===== config.mk =====
export PLATFORM = asap7
export DESIGN_NAME = bitstream_buffer
export DESIGN_NICKNAME = d
export VERILOG_FILES = /design/src/rtl/cavlc_pkg.sv /design/src/rtl/bit_funnel.sv /design/src/rtl/bitstream_buffer.sv
export SDC_FILE = /design/constraint.sdc
export NUM_CORES = 1
export LEC_CHECK = 0
export BUFFER_PORTS_ARGS = -buffer_cell BUFx4_ASAP7_75t_R
export CORE_MARGIN = 1
export CORE_UTILIZATION = 50
export CORNER = BC
export DETAILED_ROUTE_END_ITERATION = 6
export GPL_TIMING_DRIVEN = 0
export PLACE_DENSITY = 0.7
export SYNTH_ARGS = -nofsm -noshare
export SYNTH_HDL_FRONTEND = slang
export SYNTH_SLANG_ARGS = --single-unit

===== constraint.sdc =====
# times in ps, capacitances in fF
create_clock -name Clk -period 880 [get_ports Clk]
set_input_delay 88 -clock Clk [delete_from_list [all_inputs] [get_ports Clk]]
set_output_delay 88 -clock Clk [all_outputs]
set_load 0.5 [all_outputs]

===== src/rtl/cavlc_pkg.sv =====
// Shared constants for the CAVLC bitstream front end.
// Sizes of the bit buffer, input word and lookahead window.
package cavlc_pkg;

    localparam int BUF_W  = 64;
    localparam int WORD_W = 32;
    localparam int WIN_W  = 16;
    localparam int CNT_W  = 7;
    localparam int SH_W   = 5;

endpackage


===== src/rtl/bit_funnel.sv =====
// Shift-and-merge datapath for the bitstream buffer.
// Consumes bits from the top, then appends a word below the remainder.
module bit_funnel
    import cavlc_pkg::*;
(
    input  logic [BUF_W-1:0]  buf_in,
    input  logic [CNT_W-1:0]  count_in,
    input  logic              shift_en,
    input  logic [SH_W-1:0]   num_shift,
    input  logic              load,
    input  logic [WORD_W-1:0] in_data,
    output logic [BUF_W-1:0]  buf_out,
    output logic [CNT_W-1:0]  count_out
);

    logic [BUF_W-1:0] shifted;
    logic [CNT_W-1:0] cnt_s;
    logic [BUF_W-1:0] word_top;

    assign word_top = {in_data, {(BUF_W - WORD_W){1'b0}}};

    // Shift first, then merge the incoming word just below the survivors.
    always_comb begin
        shifted   = buf_in;
        cnt_s     = count_in;
        if (shift_en) begin
            shifted = buf_in << num_shift;
            cnt_s   = count_in - CNT_W'(num_shift);
        end
        buf_out   = shifted;
        count_out = cnt_s;
        if (load) begin
            buf_out   = shifted | (word_top >> cnt_s);
            count_out = cnt_s + CNT_W'(WORD_W);
        end
    end

endmodule


===== src/rtl/bitstream_buffer.sv =====
// 64-bit MSB-aligned bitstream buffer with a 16-bit lookahead window.
// Holds state, position counter and the sticky error flag.
module bitstream_buffer
    import cavlc_pkg::*;
(
    input  logic        Clk,
    input  logic        nReset,
    input  logic        Clear,
    input  logic [31:0] InData,
    input  logic        InValid,
    output logic        InReady,
    input  logic        ShiftEn,
    input  logic [4:0]  NumShift,
    output logic [15:0] BitstreamShifted,
    output logic        BitsValid,
    output logic [31:0] BitPos,
    output logic        Error
);

    logic [BUF_W-1:0] buf_q;
    logic [BUF_W-1:0] buf_d;
    logic [CNT_W-1:0] count_q;
    logic [CNT_W-1:0] count_d;
    logic [31:0]      bit_pos_q;
    logic             error_q;
    logic             shift_legal;
    logic             shift_bad;
    logic             load;

    assign shift_legal = ShiftEn
                       && (NumShift <= SH_W'(WIN_W))
                       && (CNT_W'(NumShift) <= count_q);
    assign shift_bad   = ShiftEn && !shift_legal;
    assign InReady     = (count_q <= CNT_W'(WORD_W));
    assign load        = InValid && InReady;

    assign BitstreamShifted = buf_q[BUF_W-1 -: WIN_W];
    assign BitsValid        = (count_q >= CNT_W'(WIN_W));
    assign BitPos           = bit_pos_q;
    assign Error            = error_q;

    bit_funnel u_funnel (
        .buf_in    (buf_q),
        .count_in  (count_q),
        .shift_en  (shift_legal),
        .num_shift (NumShift),
        .load      (load),
        .in_data   (InData),
        .buf_out   (buf_d),
        .count_out (count_d)
    );

    // Buffer state, consumed-bit position and sticky error.
    always_ff @(posedge Clk or negedge nReset) begin
        if (!nReset) begin
            buf_q     <= '0;
            count_q   <= '0;
            bit_pos_q <= '0;
            error_q   <= 1'b0;
        end else if (Clear) begin
            buf_q     <= '0;
            count_q   <= '0;
            bit_pos_q <= '0;
            error_q   <= 1'b0;
        end else begin
            buf_q   <= buf_d;
            count_q <= count_d;
            if (shift_legal)
                bit_pos_q <= bit_pos_q + 32'(NumShift);
            if (shift_bad)
                error_q <= 1'b1;
        end
    end

endmodule


==> results.toml, run 1 <==
[floorplan]
core_area_um2 = 370
die_w_um = 21.3
ios = 93
die_area_um2 = 455
num_rows = 71
initial_core_util_pct = 50.5
fp.dieH_um = 21.3

[final_layout]
register_area_um2 = 39.4
nNetsFinal = 1876
layout_common_cells = "AND2x2 (188), NAND2x1 (148), AO21x1 (144)"
drive_above_1_share_pct = 45.1
antenna_cells = 0
multi_input_area_um2 = 130
final_common_cell = "AND2x2"
design_area_um2 = 207
n_fill_cell = 2088
areaGrowthSynthToFinish_pct = 10.9
post-route-util_pct = 56.1

[critical_path]
worst_setup_path_end_kind = "flop"
required_ps = 920
arrival_ps = 601
worstPathCellList = "BUFx4f -> BUFx2 -> BUFx2 -> BUFx2 -> AND2x2 -> FAx1 -> AO21x1 -> AOI211x1 -> AOI21x1 -> AND4x1 -> BUFx2 -> NOR2x1 -> AO33x2 -> AO221x1 -> AO22x1 -> AOI211x1 -> AO32x1"
startpoint_type = "input pin"
critical_path.most_common_cell = "BUFx2"
critPathMaxStageDelay_ps = 77
crit_slowest_cell = "FAx1"
crit_type = "input pin to flop"
crit_fanout = 10

[power]
power_density_nw_per_um2 = 4340
total_power_w = 0.000899
p_leak_nw = 127
vdd_drop_max_mv = 1.31

[drt]
wire_per_inst_um = 3.56
viasPerCell = 9.50
drt_iter0_markers = 692
first_pass_iters = 5
ant_nets = 0
route.detailed.drc = 0
vias = 18800
drt_wl_total_mm = 7.04

[synth]
ys_types = 44
yosysWarnings = 1
netlist_instances = 1626
ys_seq_area_share_pct = 21.1
ys.flop_type = "DFFASRHQNx1"
synth_seq_cells = 104
syn_area_per_cell_um2 = 0.115
yosysTopAreaCell = "DFFASRHQNx1"
synth_area_leaders = "DFFASRHQNx1 (21%), AND2x2 (8.8%), OA211x2 (8.6%)"
synth.cell_area_um2 = 187
synthArstFlopShare_pct = 100
synth_top_area_share_pct = 21.1

[sta]
rsz0062_at_grt = "false"
fmax_mhz = 1780
fin_skew_ps = 6.07
fin_setup_tns_ps = 0
tightestPinTransition_ps = 265
slew_headroom_pct = 17.1
finalSetupViolations = 0
period_share_pct = 63.7
fin_crit_ps = 560
slew_viol_final = 0
hold_viol = 0

[worst_hold_path]
hold_class = "flop to flop"

[global_route]
grt_usage_pct = 18.1
grt_start_max_net_pins = 105
grt_pass1_vias = 16100
grt_pass1_wl_mm = 9.87
grt-ovfl-total = 0

[outcome]
status = "finished, final reports clean"

[clocking]
cts_tree = "done"
postCtsHoldBufs = 0
root_buffer = "BUFx4"
post_cts.repair.setup_buffers = 0
cts_made_buffers = 9
clk_pin_slew_ps = 26
post_cts_resized = 0
clkSinkCount = 104
h-tree-depth = 3
clk_latency_ps = 57
max-clock-path-buffers = 2

[placement]
portBuffers = 90
gp_congestion = 0.753
dp_hpwl_mm = 5.49
place_area_um2 = 205

[run]
drv_cap = 0
cells in the mapped netlist (4+ instances only):
cell type    instances
MAJx2                5
OAI21x1             20
DFFASRHQNx1        104
OR5x1                6
OR4x1               10
BUFx2              143
OA211x2            137
OA31x2               6
OR3x1              104
AOI211x1            11
XNOR2x2             13
AOI221x1             6
AO222x2              5
INVx1              118
AND2x4               5
NOR3x1               5
OA33x2              22
NAND2x1            148
AO33x2              15
AND2x2             188
AO221x1             40
OAI22x1              9
AO22x1              20
FAx1                 4
AND3x1              75
NOR2x1              19
AND4x1               9
OA21x2             100
OA22x2               6
AO21x1             144
AOI21x1             25
OR2x2               47
OA222x2              7
AO32x1              21
BUFx3                8
final timing paths:
path | from | endpoint | slack [ps] | cells past startpoint
worst max-delay path | NumShift[0] | buf_q[34]$_DFF_PN0_ | 320 | 17
worst min-delay path | BitPos[26]$_DFFE_PN0P_ | BitPos[26]$_DFFE_PN0P_ | 48 | 1
worst max register to register | count_q[0]$_DFF_PN0_ | buf_q[34]$_DFF_PN0_ | 412 | 13
worst min register to register | BitPos[26]$_DFFE_PN0P_ | BitPos[26]$_DFFE_PN0P_ | 48 | 1
max in group asynchronous | nReset | buf_q[26]$_DFF_PN0_ | 754 | 1
min in group asynchronous | nReset | buf_q[47]$_DFF_PN0_ | 58 | 1
per-stage QoR:
stage          hold WS (ps)  std cells  worst slack (ps)
3_3_place_gp           47.4       1961               289
2_1_floorplan          44.1       1729               365
6_report               47.9       1977               320
4_1_cts                48.8       1977               343
5_1_grt                50.4       1977               324
3_5_place_dp           48.7       1961               288
per-layer routing:
| layer | global-route usage [%] | wire length, um | vias to the layer above | part of all wire, % |
|---|---|---|---|---|
| M3 | 35.5 | 3210 | 2335 | 46 |
| M2 | 37.7 | 1970 | 9806 | 28 |
| M7 | 0.111 | 5 | - | 0.071 |
| M6 | 0.137 | 17 | 2 | 0.24 |
| M1 | - | - | 6232 | - |
| M4 | 7.45 | 1330 | 396 | 19 |
| M5 | 8.16 | 517 | 11 | 7.3 |
flip-flops by register name, summed over array words and instances, names as in the netlist:
register,count
buf_q,64
BitPos,32
count_q,7
Error,1
critical path: cells and delay by family:
| family | cells | cell delay (ps) |
|---|---|---|
| adder cells (fa/ha/maj) | 1 | 77 |
| AO/OA/AOI/OAI | 8 | 204 |
| buffers and inverters | 5 | 132 |
| AND/OR/NAND/NOR | 3 | 80 |
area by class of cell:
type	count	share of cell area, %
sequential	104	19.0
clock inverter	6	0.704
tie	104	2.20
tap	142	2.00
timing repair buffer	90	4.43
inverter	118	2.49
buffer	157	5.75
multi-input combinational	1246	62.8
clock buffer	10	0.556
cells by family after synthesis:
group | count (synthesis) | synth area share (%)
simple gates | 620 | 29.7
compound gates | 601 | 37.8
buf+inv | 275 | 9.14
flops | 104 | 21.1
xor+xnor | 16 | 1.37
fa+ha+maj | 9 | 0.789
other cells | 1 | 0.0234
power by group:
part           switching (W)  internal (W)  total [W]
Sequential         0.0000242      0.000156   0.000180
Combinational       0.000319      0.000284   0.000603
Clock              0.0000756     0.0000399   0.000116
Total               0.000419      0.000480   0.000899
No activity file was read; power rests on OpenSTA's default activity.
==> inputs of run 2 (changes only) <==
Settings changed: PLACE_DENSITY 0.7 to 0.72.
Clock period 880 ps to 470 ps, I/O delays scaled along.
==> results.toml, run 2 (same netlist as run 1, synthesis figures left out) <==
[outcome]
status = "finished, final reports clean"

[floorplan]
num_rows = 71
initial_core_util_pct = 50.5
die_area_um2 = 455
die_w_um = 21.3
fp.dieH_um = 21.3
core_area_um2 = 370
ios = 93

[clocking]
h-tree-depth = 3
cts_tree = "done"
clk_pin_slew_ps = 27
root_buffer = "BUFx4"
max-clock-path-buffers = 2
clk_latency_ps = 56
cts_made_buffers = 9
clkSinkCount = 104

[run]
drv_cap = 0

[critical_path]
r2r_cells = 13
arrival_ps = 507
worstReg2RegStart = "count_q[0]$_DFF_PN0_"
crit_cells = 17
reg2reg_to = "buf_q[34]$_DFF_PN0_"
crit_slowest_cell = "FAx1"
crit_family = "compound AO/OA/AOI/OAI gates"
cp_num_buf_inv = 5
critPathMaxStageDelay_ps = 43
crit_type = "input pin to flop"
required_ps = 510
r2r_setup_slack_ps = 46
crit_fanout = 10
worstPathCellList = "BUFx4f -> BUFx2 -> BUFx2 -> BUFx3 -> AND2x2 -> FAx1 -> AO21x1 -> AOI211x1 -> AOI21x1 -> AND4x1 -> BUFx2 -> NOR2x1 -> AO33x2 -> AO221x1 -> AO22x1 -> AOI211x1 -> AO32x1"
startpoint_type = "input pin"
worst_setup_path_end_kind = "flop"
critical_path.most_common_cell = "BUFx2"
startpoint = "NumShift[0]"
setup.worst_path.end = "buf_q[34]$_DFF_PN0_"

[power]
p_leak_nw = 127
vdd_drop_max_mv = 2.65
power_density_nw_per_um2 = 8110

[drt]
drt_wl_total_mm = 6.98
wire_per_inst_um = 3.53
drt_iter0_markers = 796
viasPerCell = 9.60
route.detailed.drc = 0
vias = 19000
first_pass_iters = 4
ant_nets = 0

[placement]
dp_worst_setup_slack_ps = -74.5
portBuffers = 90
dp_hpwl_mm = 5.44
gp_congestion = 0.774
place_area_um2 = 205

[global_route]
grt_start_max_net_pins = 105
grt_pass1_vias = 16100
grt-ovfl-total = 0
grt_usage_pct = 17.8
grt_pass1_wl_mm = 9.75

[sta]
fin_setup_tns_ps = 0
fin_crit_ps = 467
rsz0062_at_grt = "false"
hold_viol = 0
fin_skew_ps = 5.92
tightestPinTransition_ps = 278
setup_slack_ps = 3.19
finalSetupViolations = 0
slew_viol_final = 0
fmax_mhz = 2140
slew_headroom_pct = 13.2
period_share_pct = 99.3

[final_layout]
areaGrowthSynthToFinish_pct = 11.0
layout_common_cells = "AND2x2 (188), NAND2x1 (148), AO21x1 (144)"
antenna_cells = 0
design_area_um2 = 207
final_common_cell = "AND2x2"
largest_reg_flops = 64
regMostFlops = "buf_q"
drive_above_1_share_pct = 45.2
nNetsFinal = 1877

[worst_hold_path]
hold_class = "input pin to flop"
hold-path-cell-count = 2
## run 2: final cells by class
class,instances,area [um^2]
Tap cell,142,4.14
Tie cell,104,4.55
Inverter,118,5.16
Clock buffer,10,1.15
Sequential cell,104,39.4
Multi-Input combinational cell,1246,130
Timing Repair Buffer,91,9.27
Clock inverter,6,1.46
Buffer,157,11.9
Fill cell,2088,162
## run 2: stage by stage
stage               hold WS, ps  util, %  cells  total power, W
finish                     11.8     56.1   1978         0.00168
global route               7.95     56.1   1978         0.00171
CTS                        8.63     56.1   1978         0.00165
detailed placement         47.5     55.4   1961         0.00144
global placement           46.8     55.4   1961         0.00144
floorplan                  30.1        -   1729         0.00122
## run 2: layer usage
layer  GRT usage, %  wire length (um)
M2             36.6              1920
M3             34.0              3110
M4             8.27              1350
M5             8.73               551
M6            0.590                37
M7            0.346                19
## run 2: power breakdown
part           leakage, nW  switching, W  total, W  internal (W)
registers             10.7     0.0000457  0.000338      0.000292
logic                  115      0.000595   0.00113      0.000533
clock network         1.55      0.000140  0.000215     0.0000748
total                  127      0.000781   0.00168      0.000900
## run 2: how the worst min path moves through the flow
stage | slack (ps) | from | end
after floorplan | 30 | nReset | BitPos[0]$_DFFE_PN0P_
after CTS | 9 | Clear | count_q[6]$_DFF_PN0_
final | 12 | Clear | BitPos[26]$_DFFE_PN0P_
after detailed placement | 47 | BitPos[26]$_DFFE_PN0P_ | BitPos[26]$_DFFE_PN0P_
after global routing | 8 | Clear | BitPos[26]$_DFFE_PN0P_
after global placement | 47 | BitPos[26]$_DFFE_PN0P_ | BitPos[26]$_DFFE_PN0P_
## run 2: what timing repair did
item                       in CTS  in global routing
setup endpoints to repair      21                  0
hold endpoints to repair        0                  0
resized for setup               0                  0
hold buffers                    0                  0
setup buffers                   1                  0
==> inputs of run 3 (changes only) <==
Settings changed: CORE_ASPECT_RATIO set to 1.25.
==> results.toml, run 3 (same netlist as run 1, synthesis figures left out) <==
[outcome]
status = "finished, violations left"
violations = "slew limit"

[critical_path]
crit_family = "compound AO/OA/AOI/OAI gates"
crit_fanout = 10
startpoint_type = "input pin"
worstPathCellList = "BUFx4f -> BUFx2 -> BUFx2 -> BUFx3 -> AND2x2 -> FAx1 -> AO21x1 -> AOI211x1 -> AOI21x1 -> AND4x1 -> BUFx2 -> NOR2x1 -> AO33x2 -> AOI221x1 -> OR2x2 -> OA211x2 -> OA31x2"
crit_slowest_cell = "AO33x2"
required_ps = 503
worst_setup_path_end_kind = "flop"
arrival_ps = 497
cp_num_buf_inv = 5
critPathMaxStageDelay_ps = 41
critical_path.most_common_cell = "BUFx2"
crit_type = "input pin to flop"

[sta]
period_share_pct = 98.6
tightestPinTransition_ps = 394
hold_viol = 0
fmax_mhz = 2160
finalSetupViolations = 0
slew_viol_final = 65
fin_skew_ps = 4.82
fin_crit_ps = 464
setup_slack_ps = 6.45
slew_headroom_pct = -23.0
rsz0062_at_grt = "false"

[clocking]
post_cts_resized = 0
root_buffer = "BUFx8"
clk_pin_slew_ps = 18
cts_made_buffers = 9
h-tree-depth = 3
clk_latency_ps = 48
max-clock-path-buffers = 2
clkSinkCount = 104
cts_tree = "done"

[drt]
ant_nets = 0
drt_iter0_markers = 584
wire_per_inst_um = 3.55
first_pass_iters = 4
viasPerCell = 9.26
vias = 18500
route.detailed.drc = 0
drt_wl_total_mm = 7.08
wl_m3_mm = 3.38
wl_m2_mm = 1.87
wl_m4_mm = 1.11

[floorplan]
num_rows = 79
die_area_um2 = 455
initial_core_util_pct = 50.8
die_w_um = 19.3
ios = 93
fp.dieH_um = 23.6
core_area_um2 = 367

[global_route]
grt_usage_pct = 18.3
grt_pass1_vias = 16200
grt-ovfl-total = 0
grt_start_max_net_pins = 105
grt_pass1_wl_mm = 9.85

[placement]
portBuffers = 90
place_area_um2 = 205
dp_cells = 1977
dp_worst_setup_slack_ps = -71.5
gp_congestion = 0.815
dp_hpwl_mm = 5.59

[run]
drv_cap = 0

[power]
total_power_w = 0.00172
vdd_drop_max_mv = 2.55
p_leak_nw = 128
power_density_nw_per_um2 = 8240

[final_layout]
layout_common_cells = "AND2x2 (188), NAND2x1 (148), AO21x1 (144)"
areaGrowthSynthToFinish_pct = 11.8
nNetsFinal = 1877
design_area_um2 = 209
final_common_cell = "AND2x2"
regMostFlops = "buf_q"
drive_above_1_share_pct = 45.2
largest_reg_flops = 64
layout.cells.non_filler = 1994
antenna_cells = 0

[worst_hold_path]
hold_class = "input pin to async pin"
run 3: changes by cell type in the layout (fill, tap and decap cells not counted), sizes merged:
cell,previous run,this run
INV,120,119
CKINVDC,4,6
BUF,258,257
run 3: routing by layer:
metal | global-route usage, % | vias to the layer above | part of all wire (%)
M3 | 37.3 | 2056 | 48
M6 | 0.0138 | 14 | 0.16
M2 | 34.6 | 9721 | 26
M4 | 6.57 | 411 | 16
M1 | - | 6234 | -
M7 | 1.09 | - | 0.73
M5 | 10.9 | 24 | 9.3
run 3: through the flow:
step / utilization, % / hold slack, ps / TNS [ps]
after floorplan: - / 30.1 / 0
after global placement: 55.8 / 48.4 / -3024
after detailed placement: 55.8 / 48.3 / -3169
after CTS: 56.8 / 18.3 / 0
after global routing: 56.8 / 18.4 / 0
final: 56.8 / 9.85 / 0
run 3: worst paths after layout:
kind	startpoint	endpoint	slack, ps	cells after the start
min	nReset	buf_q[53]$_DFF_PN0_	10	1
max reg2reg	count_q[1]$_DFF_PN0_	buf_q[34]$_DFF_PN0_	54	12
min reg2reg	BitPos[26]$_DFFE_PN0P_	BitPos[26]$_DFFE_PN0P_	48	1
max	NumShift[0]	buf_q[48]$_DFF_PN0_	6	17
min in group Clk	Clear	BitPos[26]$_DFFE_PN0P_	20	2
max in group asynchronous	nReset	buf_q[41]$_DFF_PN0_	337	1
run 3: what timing repair did:
item | 4_1_cts | 5_1_grt
endpoints found under the hold margin | 0 | 0
setup buffers | 1 | 0
hold buffers | 0 | 0
setup endpoints to repair | 33 | 0
run 3: power by group:
group,switching (W),internal [W],total [W]
sequential,0.0000448,0.000293,0.000338
clock,0.000150,0.000104,0.000253
combinational,0.000596,0.000533,0.00113
run 3: area by class of cell:
class                           instances  area, um^2
Tap cell                              158        4.61
Clock buffer                            9        1.57
Tie cell                              104        4.55
Buffer                                157        11.9
Timing Repair Buffer                   91        9.27
Inverter                              118        5.16
Sequential cell                       104        39.4
Multi-Input combinational cell       1246         130
Fill cell                            2102         159
Clock inverter                          7        2.13
run 3: worst reg2reg max path: stages (launching register included):
cell and delay, ps:
DFFASRHQNx1 64, OA211x2 36, OA22x2 19, BUFx2 21, OA211x2 29, AOI211x1 43, BUFx3 34, NAND2x1 18
AO33x2 31, AO221x1 31, AO22x1 26, AOI211x1 22, AO32x1 27
